File: src/rtl/fetch_queue.sv
// Instruction prefetch queue: buffers {PC, instruction} pairs from fetch and presents
// the oldest to decode, with a one-cycle flush for branch/jump redirects.
module fetch_queue #(
  parameter int unsigned ADDR_WIDTH  = 16,
  parameter int unsigned INSTR_WIDTH = 32,
  parameter int unsigned DEPTH       = 4,
  parameter logic [INSTR_WIDTH-1:0] NOP_INSTR = 32'h00000013
) (
  input  logic                       clk,
  input  logic                       rst,
  input  logic                       flush,
  input  logic                       inValid,
  input  logic [ADDR_WIDTH-1:0]      inPC,
  input  logic [INSTR_WIDTH-1:0]     inInstr,
  output logic                       inReady,
  output logic                       outValid,
  output logic [ADDR_WIDTH-1:0]      outPC,
  output logic [INSTR_WIDTH-1:0]     outInstr,
  input  logic                       outReady,
  output logic [$clog2(DEPTH):0]     count
);

  localparam int unsigned PtrW = $clog2(DEPTH);
  localparam int unsigned CntW = PtrW + 1;

  logic [ADDR_WIDTH-1:0]  pcMem    [DEPTH];
  logic [INSTR_WIDTH-1:0] instrMem [DEPTH];

  logic [PtrW-1:0] wrPtrQ, wrPtrD;
  logic [PtrW-1:0] rdPtrQ, rdPtrD;
  logic [CntW-1:0] countQ, countD;

  logic push;
  logic pop;

  // Handshake status comes from registered state only, so there is no in-to-out path.
  assign inReady  = (countQ != CntW'(DEPTH));
  assign outValid = (countQ != '0);
  assign push     = inValid && inReady;
  assign pop      = outValid && outReady;
  assign count    = countQ;

  always_comb begin
    wrPtrD = wrPtrQ;
    rdPtrD = rdPtrQ;
    countD = countQ;
    if (flush) begin
      wrPtrD = '0;
      rdPtrD = '0;
      countD = '0;
    end else begin
      if (push) begin
        wrPtrD = wrPtrQ + PtrW'(1);
      end
      if (pop) begin
        rdPtrD = rdPtrQ + PtrW'(1);
      end
      if (push && !pop) begin
        countD = countQ + CntW'(1);
      end else if (pop && !push) begin
        countD = countQ - CntW'(1);
      end
    end
  end

  always_ff @(posedge clk or posedge rst) begin
    if (rst) begin
      wrPtrQ <= '0;
      rdPtrQ <= '0;
      countQ <= '0;
    end else begin
      wrPtrQ <= wrPtrD;
      rdPtrQ <= rdPtrD;
      countQ <= countD;
    end
  end

  // Storage is left uncleared on reset/flush; count alone decides what is valid.
  always_ff @(posedge clk) begin
    if (push && !flush) begin
      pcMem[wrPtrQ]    <= inPC;
      instrMem[wrPtrQ] <= inInstr;
    end
  end

  always_comb begin
    outPC    = '0;
    outInstr = NOP_INSTR;
    if (outValid) begin
      outPC    = pcMem[rdPtrQ];
      outInstr = instrMem[rdPtrQ];
    end
  end

endmodule

File: config.mk
export PLATFORM = ihp-sg13g2
export DESIGN_NAME = fetch_queue
export DESIGN_NICKNAME = d
export VERILOG_FILES = /design/src/rtl/fetch_queue.sv
export SDC_FILE = /design/constraint.sdc
export NUM_CORES = 1
export LEC_CHECK = 0
export BUFFER_PORTS_ARGS = -buffer_cell sg13g2_buf_2
export CORE_MARGIN = 24
export CORE_UTILIZATION = 40
export DETAILED_ROUTE_END_ITERATION = 12
export PLACE_DENSITY = 0.6
export SKIP_CTS_REPAIR_TIMING = 1
export SYNTH_ARGS = -nofsm -noshare
export SYNTH_HDL_FRONTEND = slang
export SYNTH_SLANG_ARGS = --single-unit
File: constraint.sdc
create_clock -name clk -period 1.8 [get_ports clk]
set_input_delay 0.09 -clock clk [delete_from_list [all_inputs] [get_ports clk]]
set_output_delay 0.09 -clock clk [all_outputs]
set_load 0.05 [all_outputs]
File: ihp-sg13g2_excerpts/config.mk
# Some lines of ihp-sg13g2/config.mk
# The design's config.mk overrides what is set with ?=.
export DONT_USE_CELLS += \
sg13g2_lgcp_1 \
sg13g2_sighold \
sg13g2_slgcp_1 \
sg13g2_dfrbp_2
export IO_PLACER_V ?= Metal2
export IO_PLACER_H ?= Metal3
export CORE_MARGIN ?= 17.5
export PLACE_DENSITY ?= 0.65
export MIN_ROUTING_LAYER    ?= Metal2
export MAX_ROUTING_LAYER    ?= Metal5
File: ihp-sg13g2_excerpts/tech.lef
# Some lines of ihp-sg13g2/lef/sg13g2_tech.lef
LAYER Metal1
  TYPE ROUTING ;
  DIRECTION HORIZONTAL ;
  PITCH 0.42 ;
  WIDTH 0.16 ;
END Metal1
LAYER Metal2
  TYPE ROUTING ;
  DIRECTION VERTICAL ;
  PITCH 0.48 ;
  WIDTH 0.20 ;
END Metal2
LAYER Metal3
  TYPE ROUTING ;
  DIRECTION HORIZONTAL ;
  PITCH 0.42 ;
  WIDTH 0.20 ;
END Metal3
LAYER Metal4
  TYPE ROUTING ;
  DIRECTION VERTICAL ;
  PITCH 0.48 ;
  WIDTH 0.20 ;
END Metal4
LAYER Metal5
  TYPE ROUTING ;
  DIRECTION HORIZONTAL ;
  PITCH 0.42 ;
  WIDTH 0.20 ;
END Metal5
# Some lines of ihp-sg13g2/lef/sg13g2_stdcell.lef
SITE CoreSite
  CLASS CORE ;
  SIZE 0.48 BY 3.78 ;
END CoreSite
File: ihp-sg13g2_excerpts/setRC.tcl
# Some lines of ihp-sg13g2/setRC.tcl
# Resistance in kohm and capacitance in pF, per um of wire. Final timing uses extracted values instead.
set_layer_rc -layer Metal2 -resistance 2.53519E-03 -capacitance 1.69121E-04
set_layer_rc -layer Metal3 -resistance 1.54329E-03 -capacitance 1.82832E-04
set_layer_rc -layer Metal4 -resistance 6.31424E-04 -capacitance 1.66454E-04
set_layer_rc -layer Metal5 -resistance 6.84051E-04 -capacitance 8.57431E-05
set_wire_rc -signal -resistance 2.07259E-03 -capacitance 1.73072E-04
set_wire_rc -clock -resistance 2.48603E-03 -capacitance 1.44812E-04
File: ihp-sg13g2_excerpts/cells.lib
/* Excerpt of the cell library that the flow read, with its values unchanged. Cells: for some kinds
   of gate, the type with the most instances after synthesis of run 1. It also covers part of the
   worst setup path after layout of run 1. Delay tables are given for some arcs of that path. The
   other tables are samples, cut to their first index points. Everything else is left out. */
/* ihp-sg13g2/lib/sg13g2_stdcell_typ_1p20V_25C.lib */
library (sg13g2_stdcell_typ_1p20V_25C) {
  delay_model : table_lookup;
  capacitive_load_unit (1,pf);
  leakage_power_unit : "1pW";
  time_unit : "1ns";
  voltage_unit : "1V";
  input_threshold_pct_fall : 50;
  input_threshold_pct_rise : 50;
  nom_temperature : 25;
  nom_voltage : 1.2;
  output_threshold_pct_fall : 50;
  output_threshold_pct_rise : 50;
  slew_lower_threshold_pct_fall : 20;
  slew_lower_threshold_pct_rise : 20;
  slew_upper_threshold_pct_fall : 80;
  slew_upper_threshold_pct_rise : 80;
  operating_conditions (sg13g2_stdcell_typ_1p20V_25C) {
    process : 1;
    temperature : 25;
    voltage : 1.2;
  }
  power_lut_template (POWER_7x7ds1) {
    variable_1 : input_transition_time;
    variable_2 : total_output_net_capacitance;
  }
  lu_table_template (TIMING_DELAY_7x7ds1) {
    variable_1 : input_net_transition;
    variable_2 : total_output_net_capacitance;
  }
  power_lut_template (passive_POWER_7x1ds1) {
    variable_1 : input_transition_time;
  }
  cell (sg13g2_and2_1) {
    area : 9.072;
    cell_leakage_power : 137.61;
    pin (X) {
      direction : "output";
      function : "(A*B)";
      timing () {
        related_pin : "B";
        timing_sense : positive_unate;
        timing_type : combinational;
        cell_fall (TIMING_DELAY_7x7ds1) {
          index_1 ("0.0186, 0.0966, 0.174, 0.3294, 0.6408, 1.263, 2.5074");
          index_2 ("0.001, 0.0234, 0.039, 0.0648, 0.108, 0.18, 0.3");
          values ( \
            "0.0614448, 0.117965, 0.153018, 0.210706, 0.306659, 0.466508, 0.732921", \
            "0.0973659, 0.155017, 0.190214, 0.247848, 0.344, 0.503835, 0.770086", \
            "0.120862, 0.179861, 0.215178, 0.272913, 0.36892, 0.528953, 0.795142", \
            "0.154212, 0.216689, 0.252002, 0.309939, 0.406068, 0.566132, 0.832455", \
            "0.199945, 0.269128, 0.304506, 0.362277, 0.458214, 0.618285, 0.88465", \
            "0.256306, 0.336777, 0.373573, 0.431159, 0.526749, 0.68673, 0.952606", \
            "0.325908, 0.424188, 0.463893, 0.524454, 0.62005, 0.77953, 1.04597" \
          );
        }
      }
    }
    pin (A) {
      direction : "input";
      capacitance : 0.00254256;
      rise_capacitance : 0.00254437;
      fall_capacitance : 0.00254074;
    }
    pin (B) {
      direction : "input";
      capacitance : 0.00253612;
      rise_capacitance : 0.0025895;
      fall_capacitance : 0.00248274;
    }
  }
  cell (sg13g2_buf_1) {
    area : 7.2576;
    cell_leakage_power : 110.317;
    pin (X) {
      direction : "output";
      function : "A";
    }
    pin (A) {
      direction : "input";
      capacitance : 0.00226339;
      rise_capacitance : 0.00229273;
      fall_capacitance : 0.00223405;
    }
  }
  cell (sg13g2_buf_4) {
    area : 14.5152;
    pin (X) {
      direction : "output";
      function : "A";
      timing () {
        related_pin : "A";
        timing_sense : positive_unate;
        timing_type : combinational;
        cell_rise (TIMING_DELAY_7x7ds1) {
          index_1 ("0.0186, 0.0966, 0.174, 0.3294, 0.6408, 1.263, 2.5074");
          index_2 ("0.001, 0.0936, 0.156, 0.2592, 0.432, 0.72, 1.2");
          values ( \
            "0.0708627, 0.146472, 0.190494, 0.262318, 0.382614, 0.582578, 0.915767", \
            "0.112562, 0.189354, 0.233147, 0.305124, 0.425221, 0.625319, 0.958699", \
            "0.142069, 0.221334, 0.264958, 0.336668, 0.456993, 0.657009, 0.989728", \
            "0.186016, 0.270647, 0.313167, 0.384914, 0.504516, 0.704125, 1.03711", \
            "0.250398, 0.343617, 0.387176, 0.458528, 0.576566, 0.774763, 1.10751", \
            "0.343592, 0.452729, 0.497676, 0.567669, 0.685707, 0.882699, 1.21466", \
            "0.476174, 0.609273, 0.659483, 0.731131, 0.84833, 1.04444, 1.3752" \
          );
        }
      }
    }
    pin (A) {
      direction : "input";
      capacitance : 0.00370215;
      rise_capacitance : 0.0038592;
      fall_capacitance : 0.00354511;
    }
  }
  cell (sg13g2_dfrbpq_1) {
    area : 48.9888;
    cell_leakage_power : 510.516;
    pin (Q) {
      direction : "output";
      function : "IQ";
    }
    pin (CLK) {
      direction : "input";
      capacitance : 0.00276968;
      rise_capacitance : 0.00296935;
      fall_capacitance : 0.00253673;
      internal_power () {
        rise_power (passive_POWER_7x1ds1) {
          index_1 ("0.0186, 0.0966");
          values ( \
            "0.0110468, 0.0106605" \
          );
        }
      }
    }
    pin (D) {
      direction : "input";
      capacitance : 0.00141962;
      rise_capacitance : 0.00140953;
      fall_capacitance : 0.00142972;
    }
    pin (RESET_B) {
      direction : "input";
      capacitance : 0.00508666;
      rise_capacitance : 0.00509659;
      fall_capacitance : 0.00507838;
    }
    ff (IQ,IQN) {
      clear : "RESET_B'";
      clocked_on : "CLK";
      next_state : "D";
    }
  }
  cell (sg13g2_mux2_1) {
    area : 18.144;
    cell_leakage_power : 246.339;
    pin (X) {
      direction : "output";
      function : "(!S*A0)+(S*A1)";
      internal_power () {
        related_pin : "S";
        rise_power (POWER_7x7ds1) {
          index_1 ("0.0186, 0.0966, 0.174");
          index_2 ("0.001, 0.0234");
          values ( \
            "0.00907677, 0.00945737", \
            "0.00898543, 0.00934673", \
            "0.00895423, 0.00924473" \
          );
        }
      }
    }
    pin (A0) {
      direction : "input";
      capacitance : 0.00278055;
      rise_capacitance : 0.00282301;
      fall_capacitance : 0.00273808;
    }
    pin (A1) {
      direction : "input";
      capacitance : 0.00288461;
      rise_capacitance : 0.0029269;
      fall_capacitance : 0.00284232;
    }
    pin (S) {
      direction : "input";
      capacitance : 0.00505031;
      rise_capacitance : 0.00509659;
      fall_capacitance : 0.00500403;
    }
  }
  cell (sg13g2_nor2_1) {
    area : 7.2576;
    cell_leakage_power : 82.9235;
    pin (Y) {
      direction : "output";
      function : "!(A+B)";
    }
    pin (A) {
      direction : "input";
      capacitance : 0.00304068;
      rise_capacitance : 0.00301218;
      fall_capacitance : 0.00306918;
    }
    pin (B) {
      direction : "input";
      capacitance : 0.00291906;
      rise_capacitance : 0.00299277;
      fall_capacitance : 0.00284534;
    }
  }
}
== After elaboration in Yosys (flattened, before gate mapping) ==
Memories as Yosys holds them, arrays and structs flattened.
Index checks and enable logic that the tools add are counted.
Word-level totals
  register bits: 7
  bits in writable memories: 192
  bits of input ports: 53
  output and inout bits: 53
  logic and storage cells: 33
  memories: 2
Memories
  instrMem: words 4, bits a word 32, read ports 1, clocked after memory_dff 0, wr ports 1, line 27  | logic [INSTR_WIDTH-1:0] instrMem [DEPTH];
  pcMem: words 4, bits a word 16, read ports 1, clocked after memory_dff 0, wr ports 1, line 26  | logic [ADDR_WIDTH-1:0] pcMem [DEPTH];
Cells by class
  add/subtract/negate cells: 4
  equal/unequal tests: 1
  mux-type cells: 11
  reductions and logical operators: 12
Operator list (number)
  2-to-1 mux 32 bit: 1
  2-to-1 mux 16 bit: 1
  2-to-1 mux 3 bit: 3
  2-to-1 mux 2 bit: 4
  nonzero test 3 bit: 2
  logical AND 1 bit: 5
  adder 2 x 1 -> 2 bit, second input constant: 2
  nonzero test 2 bit: 2
  adder 3 x 1 -> 3 bit, second input constant: 1
  zero test 1 bit: 3
  != test 3 bit, second input constant: 1
  subtractor 3 x 1 -> 3 bit, second input constant: 1
  2-to-1 mux 1 bit: 2

== Logic depth before layout (Yosys ltp) ==
Gate-level depths: netlist of run 1.
  depth after elaboration: 7
  gate-level depth with buffers: 9

== Least setup slack after synthesis of run 1 ==
No wires, ideal clock.
  kind: reg-to-reg
  from: reg countQ[0], in the netlist count[0]
  to: mem instrMem[1][19]
  library setup time: 0.118 ns
  arrival time: 1.229 ns
  slack: 0.454 ns
  stages on the path, launching flop included: 10
  cells stage by stage: dfrbpq_1 -> buf_8 -> nand2b_1 -> o21ai_1 -> buf_2 -> or4_1 -> buf_2 -> buf_8 -> buf_8 -> mux2_1
Between the ends
  word-level cells in the longest chain between the ends: 5
RTL lines
  from (decl): line 31  | logic [CntW-1:0] countQ, countD;
  from (signal assigned): line 74  | countQ <= countD;
  != test 3 bit: line 37  | assign inReady = (countQ != CntW'(DEPTH));
  logical AND 1 bit: line 39  | assign push = inValid && inReady;
  logical AND 1 bit: line 80  | if (push && !flush) begin
  2-to-1 mux 1 bit: line 80
  2-to-1 mux 1 bit (not written as such): line 82  | instrMem[wrPtrQ] <= inInstr;
  to (decl): line 27
No other way between the ends.

== Worst setup path in the final report of run 1 ==
  from: reg rdPtrQ[0]
  to: out outInstr[5]
Between the ends
  word-level cells in the longest chain between the ends: 2
RTL lines
  from (decl): line 30  | logic [PtrW-1:0] rdPtrQ, rdPtrD;
  from (signal assigned): line 73  | rdPtrQ <= rdPtrD;
  memory read (4 x 32 bit)
  2-to-1 mux 32 bit: line 89  | if (outValid) begin
  to (decl): line 18  | output logic [INSTR_WIDTH-1:0] outInstr,
No other way between the ends.

== Use of the excerpt's cells after synthesis of run 1 ==
Instances and area
  dfrbpq_1: number 199, area of all instances 9748.8 um^2
  mux2_1: number 193, area of all instances 3501.8 um^2
  and2_1: number 46, area of all instances 417.3 um^2
  buf_1: number 14, area of all instances 101.6 um^2
  buf_4: number 7, area of all instances 101.6 um^2
  nor2_1: number 6, area of all instances 43.5 um^2
  other types (21): number 112, area of all instances 2634.5 um^2
  total: number 577, area of all instances 16549.1 um^2

== Cell delays on the worst setup path of the routed design of run 1 ==
Extracted parasitics: loads include the wires, and delays are computed at the effective capacitance, not at the whole load.
Start of the path
  kind: reg-to-output
  clock arrival at the launching flip-flop: 0.3646 ns
Arcs
  dfrbpq_1: timing arc CLK->Q, transitions rise->rise, wire delay to the input 0.0000 ns, input transition 0.0256 ns, output load 0.0750 pF, arc delay 0.3666 ns
  buf_8: timing arc A->X, transitions rise->rise, wire delay to the input 0.0030 ns, input transition 0.3066 ns, output load 0.0950 pF, arc delay 0.1879 ns
  buf_4: timing arc A->X, transitions rise->rise, wire delay to the input 0.0023 ns, input transition 0.0674 ns, output load 0.0783 pF, arc delay 0.1598 ns
  mux4_1: timing arc S0->X, transitions rise->fall, wire delay to the input 0.0004 ns, input transition 0.0931 ns, output load 0.0045 pF, arc delay 0.2451 ns
  and2_1: timing arc B->X, transitions fall->fall, wire delay to the input 0.0000 ns, input transition 0.0451 ns, output load 0.0088 pF, arc delay 0.0935 ns
  buf_2: timing arc A->X, transitions fall->fall, wire delay to the input 0.0001 ns, input transition 0.0374 ns, output load 0.0562 pF, arc delay 0.1414 ns
At the end point
  arrival time: 1.5661 ns
  required time: 1.7100 ns
  slack: 0.1439 ns

==> results of run 1 <==
## worst reg2reg max path, stage delays in order (launching register included)
cell	delay, ns
dfrbpq_1	0.27
nand2b_1	0.09
o21ai_1	0.31
or4_1	0.31
buf_1	0.28
mux2_1	0.22
## layer usage
metal / GRT usage (%) / routed length [um] / up-vias
Metal3: 10.60 / 13740 / 33
Metal5: 0 / 0 / -
Metal4: 0.05565 / 335 / 0
Metal1: - / - / 2975
Metal2: 15.68 / 16390 / 2533
## kinds of logic (layout without fill, tap and decap cells)
| group | Yosys count | after routing |
|---|---|---|
| and+or+nand+nor | 76 | 76 |
| xor gates and xnor gates | 3 | 3 |
| DFF | 199 | 199 |
| AOI/OAI and AO/OA | 7 | 7 |
| buffers and inverters | 50 | 283 |
| other | 1 | 192 |
| muxes | 241 | 241 |
## power by group
part	switching, mW	total (mW)	internal [mW]
combinational	0.715	1.82	1.11
clock	1.35	4.00	2.65
sequential	0.421	8.03	7.60
total	2.48	13.8	11.4
## registers in the layout (all words and copies together), names as in the netlist
register / count
count: 3
instrMem: 128
wrPtrQ: 2
pcMem: 64
rdPtrQ: 2
## stage by stage
step           power [mW]  hold slack, ns  setup slack [ns]  cell area (um2)
2_1_floorplan       9.316          0.2191            0.4535            17940
3_3_place_gp        9.761          0.3043            0.2855            18930
3_5_place_dp        9.845          0.3085            0.1919            18930
4_1_cts             13.87        -0.09440           0.01953            20470
5_1_grt             14.35         0.06255           0.01703            21280
6_report            13.85         0.06451            0.1439            21280
## placed cells by master, fill, tap and decap left out, drive strengths merged
| master | netlist | final |
|---|---|---|
| nor3 | 1 | 1 |
| dlygate4sd3 | 0 | 48 |
| nor2 | 6 | 6 |
| tiehi | 1 | 192 |
| buf | 45 | 223 |
| inv | 5 | 12 |
| and3 | 1 | 1 |
| or2 | 3 | 3 |
| or4 | 2 | 2 |
| a221oi | 2 | 2 |
| nand2 | 3 | 3 |
| nand2b | 2 | 2 |
| mux2 | 193 | 193 |
| nand3 | 2 | 2 |
| nor2b | 5 | 5 |
| and2 | 46 | 46 |
| or3 | 2 | 2 |
| o21ai | 3 | 3 |
| xor2 | 2 | 2 |
| a21oi | 2 | 2 |
| dfrbpq | 199 | 199 |
| nor4 | 3 | 3 |
| xnor2 | 1 | 1 |
| mux4 | 48 | 48 |
## cell type report
| class | instances | area, um2 |
|---|---|---|
| clock inverter | 7 | 38.10 |
| multi-input combinational | 327 | 6171 |
| tie | 192 | 1393 |
| clock buffer | 49 | 1504 |
| timing repair buffer | 222 | 2395 |
| fill | 2129 | 19400 |
| inverter | 5 | 29.03 |
| sequential | 199 | 9749 |
## worst paths after layout
kind | startpoint | endpoint | slack [ns] | depth (start not counted)
max | rdPtrQ[0] | outInstr[5] | 0.14 | 5
min | inValid | count[0] | 0.06 | 4
max reg2reg | count[2] | instrMem[0][28] | 0.19 | 5
min reg2reg | instrMem[1][13] | instrMem[1][13] | 0.32 | 1
max in group asynchronous | rst | rdPtrQ[1] | 1.68 | 2
min in group asynchronous | rst | count[1] | 0.10 | 2
==> Flow_metrics.wiki, run 1 <==
{| class="wikitable"
! Metric !! Value
|-
| Library cells used by synthesis || 27
|-
| Xor-xnor portion of the synthesized cell area || 0.2631%
|-
| Final Skew || 0.004336 ns
|-
| Bufs and invs on worst path || 3
|-
| Kind of cell adding the most delay to the critical path || buffers and inverters
|-
| Wire length of the first global-routing pass || 46.03 mm
|-
| Library cell with the highest instance count after synthesis || dfrbpq_1
|-
| Total count of max-transition violations in the final report || 0
|-
| Detailed-route wire length || 30.46 mm
|-
| Die Area || 63200 um2
|-
| I/O pin count || 106
|-
| Sequential cell area fraction in the yosys report || 58.91%
|-
| Synthesis-to-finish area growth || 28.58%
|-
| Iteration-0 DRC Markers || 184
|-
| Layout net count || 1049
|-
| Combinational family with the most area after synthesis || multiplexers
|-
| GRT Overall Usage || 6.454%
|-
| Vias per cell || 5.535
|-
| # Max-Cap Violations || 0
|-
| Maximum number of pins on one net before global-route repair || 17
|-
| Max_slew headroom || 85.48%
|-
| Horizontal extent of the die || 251.4 um
|-
| Cell taking the most area after synthesis || dfrbpq_1
|-
| Share of post-route cells with drive strength above 1 || 18.18%
|-
| Area of the core || 40680 um2
|-
| Placer's final routability congestion estimate || 0.5102
|-
| Share of cell area taken by muxes after synthesis || 32.21%
|-
| Height of the die || 251.4 um
|-
| CTS clk-pin slew, worst paths || 0.03 ns
|-
| Critical Path End Type || primary output
|-
| Max rail drop VDD || 7.670 mV
|-
| Element type at the critical path start || flop
|-
| Cell count after synthesis || 577
|-
| Cell Rows || 53
|-
| Yosys warns || 1
|-
| TAP cells || 0
|-
| Worst skew pair latency || 0.37 ns
|-
| Chain of cells forming the critical path || buf_8 -> buf_4 -> mux4_1 -> and2_1 -> buf_2
|-
| Data arrival time at the worst-slack endpoint || 1.57 ns
|-
| Leading post-synthesis cells by cell area || dfrbpq_1 (59%), mux2_1 (21%), mux4_1 (11%)
|-
| Hold Fails Final Rpt || 0
|-
| Starting utilization of the core area || 40.68%
|-
| Number of sinks handled by clock tree synthesis || 199
|-
| Total clock buffers created by CTS || 49
|-
| Compound-Gate Fraction of Synth Area || 0.4495%
|-
| Clock tree from TritonCTS || built
|-
| Routed wirelength normalized by instance count || 30.43 um
|-
| Dominant register cell in the synthesized netlist || dfrbpq_1
|-
| Clock Tree Root || buf_8
|-
| Critical path class || flop to primary output
|-
| Pins over their fanout limit || 1
|-
| Mean cell area of the mapped netlist || 28.68 um2
|-
| Number of detailed-routing iterations run before antenna repair || 4
|-
| Violated checks || max-fanout violations
|-
| Cell total after placement || 894
|-
| Clock tree buffer depth || 3
|-
| Highest fanout seen on the critical path || 8
|-
| Leftover overflow at the end of global routing || 0
|-
| Antenna violations before repair || 0
|-
| Drc violations || 0
|-
| Number of inserted diodes || 0
|-
| Final ANT Viol Nets || 0
|-
| Final cell utilization of the core || 52.31%
|-
| Measured slew at the worst slew-check pin || 0.3640 ns
|-
| Total negative slack for setup checks || 0 ns
|-
| Peak per-stage delay on the critical path || 0.37 ns
|-
| Number of register bits inferred by synthesis || 199
|-
| Unrepaired setup endpoints after global routing || false
|-
| Via count of the first global-routing pass || 6279
|-
| Hold Crit Class || primary input to flop
|-
| Leakage power summed over all cells || 1378 nW
|-
| Final count of negative-setup-slack endpoints || 0
|-
| Critical path data required time || 1.71 ns
|-
| Areal power density over the cells || 650.8 nW/um2
|-
| Mapped cell area || 16550 um2
|-
| Final cell count without fillers || 1001
|-
| Detailed placer's ending HPWL || 22.61 mm
|-
| CP max-delay cell || dfrbpq_1
|-
| Fmax achieved || 603.8 MHz
|-
| Result of the run || complete, but fails checks
|-
| DR vias || 5541
|-
| Fraction of post-synthesis cell area in the top cell type by area || 58.91%
|-
| Final critical-path share of the clock period || 92.01%
|-
| Ranking of synthesized cells by instance count || dfrbpq_1 (199), mux2_1 (193), mux4_1 (48)
|-
| H-tree lvl count || 5
|-
| Share of synthesized cell area in and, or, nand and nor gates || 4.364%
|-
| Minimum period implied by the final worst setup slack || 1.656 ns
|-
| Buffers added on ports || 105
|}
Note: power is estimated with default switching activity, not from simulation.
==> run 2, diff against run 1 <==
--- a/config.mk
+++ b/config.mk
@@ -7,9 +7,9 @@
 export LEC_CHECK = 0
 export BUFFER_PORTS_ARGS = -buffer_cell sg13g2_buf_2
 export CORE_MARGIN = 24
-export CORE_UTILIZATION = 40
+export CORE_UTILIZATION = 36
 export DETAILED_ROUTE_END_ITERATION = 12
-export PLACE_DENSITY = 0.6
+export PLACE_DENSITY = 0.55
 export SKIP_CTS_REPAIR_TIMING = 1
 export SYNTH_ARGS = -nofsm -noshare
 export SYNTH_HDL_FRONTEND = slang
==> run 2 against run 1 <==
Effect of this change:
- total power is 0.47% lower
- register-to-register slack is essentially flat
- sequential power barely moved
- clock-buffer cell count stayed put
- the flow still finishes with violations (max-fanout violations)
- clock power about the same
- critical endpoint is now outInstr[8]
- final cell count fell by 0.50%
==> Flow_metrics.wiki, run 2 (same netlist as run 1, synthesis figures left out) <==
{| class="wikitable"
! Metric !! Value
|-
| Clock Tree Root || buf_8
|-
| Unrepaired setup endpoints after global routing || false
|-
| Height of the die || 262.4 um (+4.4%)
|-
| Uppermost layer routed || Metal4
|-
| Placer's final routability congestion estimate || 0.5102 (unchanged)
|-
| Horizontal extent of the die || 262.4 um (+4.4%)
|-
| Leftover overflow at the end of global routing || 0 (unchanged)
|-
| Final cell utilization of the core || 46.94% (-5.4 points)
|-
| Final Cell Area || 21270 um2 (about the same)
|-
| H-tree lvl count || 5 (unchanged)
|-
| Number of detailed-routing iterations run before antenna repair || 4 (unchanged)
|-
| R2r endpoint || instrMem[2][17]
|-
| Worst Hold Depth || 4 (unchanged)
|-
| Destination of the worst hold path || wrPtrQ[1]
|-
| Element type at the critical path start || flop
|-
| Data arrival time at the worst-slack endpoint || 1.54 ns (-0.03 ns)
|-
| Result of the run || complete, but fails checks
|-
| Total negative slack for setup checks || 0 ns (unchanged)
|-
| Total count of max-transition violations in the final report || 0 (unchanged)
|-
| Chain of cells forming the critical path || buf_4 -> buf_1 -> mux4_1 -> and2_1 -> buf_2
|-
| Area occupied by multi-input gates || 6171 um2 (unchanged)
|-
| Iteration-0 DRC Markers || 171 (-7.1%)
|-
| Most frequent cells in the layout || dfrbpq_1 (199), mux2_1 (193), tiehi (192)
|-
| Measured slew at the worst slew-check pin || 0.3843 ns (+0.02027 ns)
|-
| Areal power density over the cells || 648.0 nW/um2 (-0.43%)
|-
| # Max-Cap Violations || 0 (unchanged)
|-
| I/O pin count || 106 (unchanged)
|-
| Critical register-to-register path startpoint || count[2]
|-
| Final cell count without fillers || 996 (-0.50%)
|-
| Post-Place Worst Slack || 0.1541 ns (-0.03781 ns)
|-
| Portion of total power attributed to the clock network || 28.8% (about the same)
|-
| Share of post-route cells with drive strength above 1 || 19.58% (+1.4 points)
|-
| Wire length of the first global-routing pass || 44.44 mm (-3.5%)
|-
| Critical path class || flop to primary output
|-
| Cell total after placement || 892 (-0.22%)
|-
| GRT Overall Usage || 5.711% (-0.74 points)
|-
| Max rail drop VDD || 5.258 mV (-31%)
|-
| Final ANT Viol Nets || 0 (unchanged)
|-
| Seq pwr share || 58.1% (about the same)
|-
| Fillcell total || 2549 (+20%)
|-
| Internal portion of total power || 11.36 mW (about the same)
|-
| Final critical-path share of the clock period || 90.51% (-1.5 points)
|-
| Metal4 Routed Length || 52 um (-84%)
|-
| Metal3 WL || 13.96 mm (+1.7%)
|-
| Pins over their fanout limit || 1 (unchanged)
|-
| Layout net count || 1044 (-0.48%)
|-
| Minimum period implied by the final worst setup slack || 1.629 ns (-0.02690 ns)
|-
| Number of inserted diodes || 0 (unchanged)
|-
| Sw Ratio || 17.58% (-0.36 points)
|-
| Drc violations || 0 (unchanged)
|-
| Worst setup slack after layout || 0.1708 ns (+0.02690 ns)
|-
| Detailed-route wire length || 29.24 mm (-4.0%)
|-
| Total routed wire length on the Metal2 layer || 15.22 mm (-7.1%)
|-
| Leakage power summed over all cells || 1655 nW (+20%)
|-
| Synthesis-to-finish area growth || 28.53% (about the same)
|-
| Number of flip-flops under the largest register name || 128 (unchanged)
|-
| Worst skew pair latency || 0.37 ns (about the same)
|-
| Hold Fails Final Rpt || 0 (unchanged)
|-
| Routed wirelength normalized by instance count || 29.36 um (-3.5%)
|-
| Internal reg-to-reg setup slack || 0.20 ns (about the same)
|-
| Clock tree from TritonCTS || built
|-
| Fmax achieved || 613.8 MHz (+1.7%)
|-
| Most common library cell in the layout ignoring fill and taps || dfrbpq_1
|-
| Register containing the most flip-flops in the final layout || instrMem
|-
| Via count of the first global-routing pass || 6069 (-3.3%)
|-
| Maximum number of pins on one net before global-route repair || 17 (unchanged)
|-
| Combinational group share of total power || 13.1% (about the same)
|-
| Overall power of the completed layout || 13.78 mW (-0.47%)
|-
| Vias per cell || 5.332 (-3.7%)
|-
| Highest fanout seen on the critical path || 8 (unchanged)
|-
| Number of sinks handled by clock tree synthesis || 199 (unchanged)
|-
| Total clock buffers created by CTS || 49 (unchanged)
|-
| Final Skew || 0.004885 ns (+0.0005498 ns)
|-
| Sequential standard cell area || 9749 um2 (unchanged)
|-
| Detailed placer's ending HPWL || 21.75 mm (-3.8%)
|-
| Final count of negative-setup-slack endpoints || 0 (unchanged)
|-
| Buffers added on ports || 105 (unchanged)
|-
| DR vias || 5311 (-4.2%)
|-
| Peak per-stage delay on the critical path || 0.36 ns (about the same)
|-
| Starting utilization of the core area || 36.52% (-4.2 points)
|-
| CTS clk-pin slew, worst paths || 0.03 ns (about the same)
|-
| Cell Rows || 56 (+5.7%)
|-
| Violated checks || max-fanout violations
|-
| Critical Path End Type || primary output
|-
| CP max-delay cell || dfrbpq_1
|-
| Hold Crit Class || primary input to flop
|-
| Max_slew headroom || 84.67% (-0.81 points)
|-
| Critical hold path startpoint || flush
|-
| TAP cells || 0 (unchanged)
|-
| Critical path data required time || 1.71 ns (about the same)
|-
| Hold_ws || 0.0004417 ns (-0.06407 ns)
|-
| Net switching power || 2.423 mW (-2.5%)
|-
| Die Area || 68860 um2 (+8.9%)
|-
| Length in cells of the worst reg-to-reg path || 6 (+1)
|-
| Antenna violations before repair || 0 (unchanged)
|-
| Clock tree buffer depth || 3 (unchanged)
|-
| Post-DP Area || 18940 um2 (about the same)
|-
| Area of the core || 45320 um2 (+11%)
|}
[run 2: changes by cell type in the layout (fill, tap and decap cells not counted)]
cell and change:
buf_2 +9, buf_4 +6, buf_8 -2, buf_1 -18
[run 2: power groups by stage]
| stage | clock network [mW] | registers (mW) | logic, mW |
|---|---|---|---|
| 3_5_place_dp | 0 | 8.08 | 1.75 |
| 3_3_place_gp | 0 | 8.07 | 1.74 |
| 6_report | 3.98 | 8.00 | 1.80 |
| 2_1_floorplan | 0 | 7.91 | 1.41 |
| 4_1_cts | 4.05 | 8.02 | 1.77 |
| 5_1_grt | 4.25 | 8.11 | 1.97 |
[run 2: how the worst max path moves through the flow]
stage,start,to
after floorplan,count[0],instrMem[1][19]
after global placement,count[2],instrMem[2][20]
after detailed placement,count[2],instrMem[2][12]
after CTS,rdPtrQ[0],outPC[12]
after global routing,count[2],instrMem[2][17]
final,rdPtrQ[1],outInstr[8]
[run 2: layout make-up]
cell class,instances,share of cell area [%]
flip-flops and latches,199,45.83
multi-input cells,327,29.01
repair buffers,217,11.22
clock buffers,49,7.072
tie cells,192,6.551
clock inverters,7,0.1791
inverters,5,0.1365
[run 2: routing by layer]
layer / GRT usage, % / up-vias
Metal1: - / 2959
Metal2: 13.02 / 2334
Metal3: 10.08 / 18
Metal4: 0 / 0
Metal5: 0 / -
[run 2: critical path, delay by kind of cell (launching register included)]
kind / cells / cell delay, ns
DFF: 1 / 0.36
buffers and inverters: 3 / 0.55
muxes: 1 / 0.17
and+or+nand+nor: 1 / 0.09
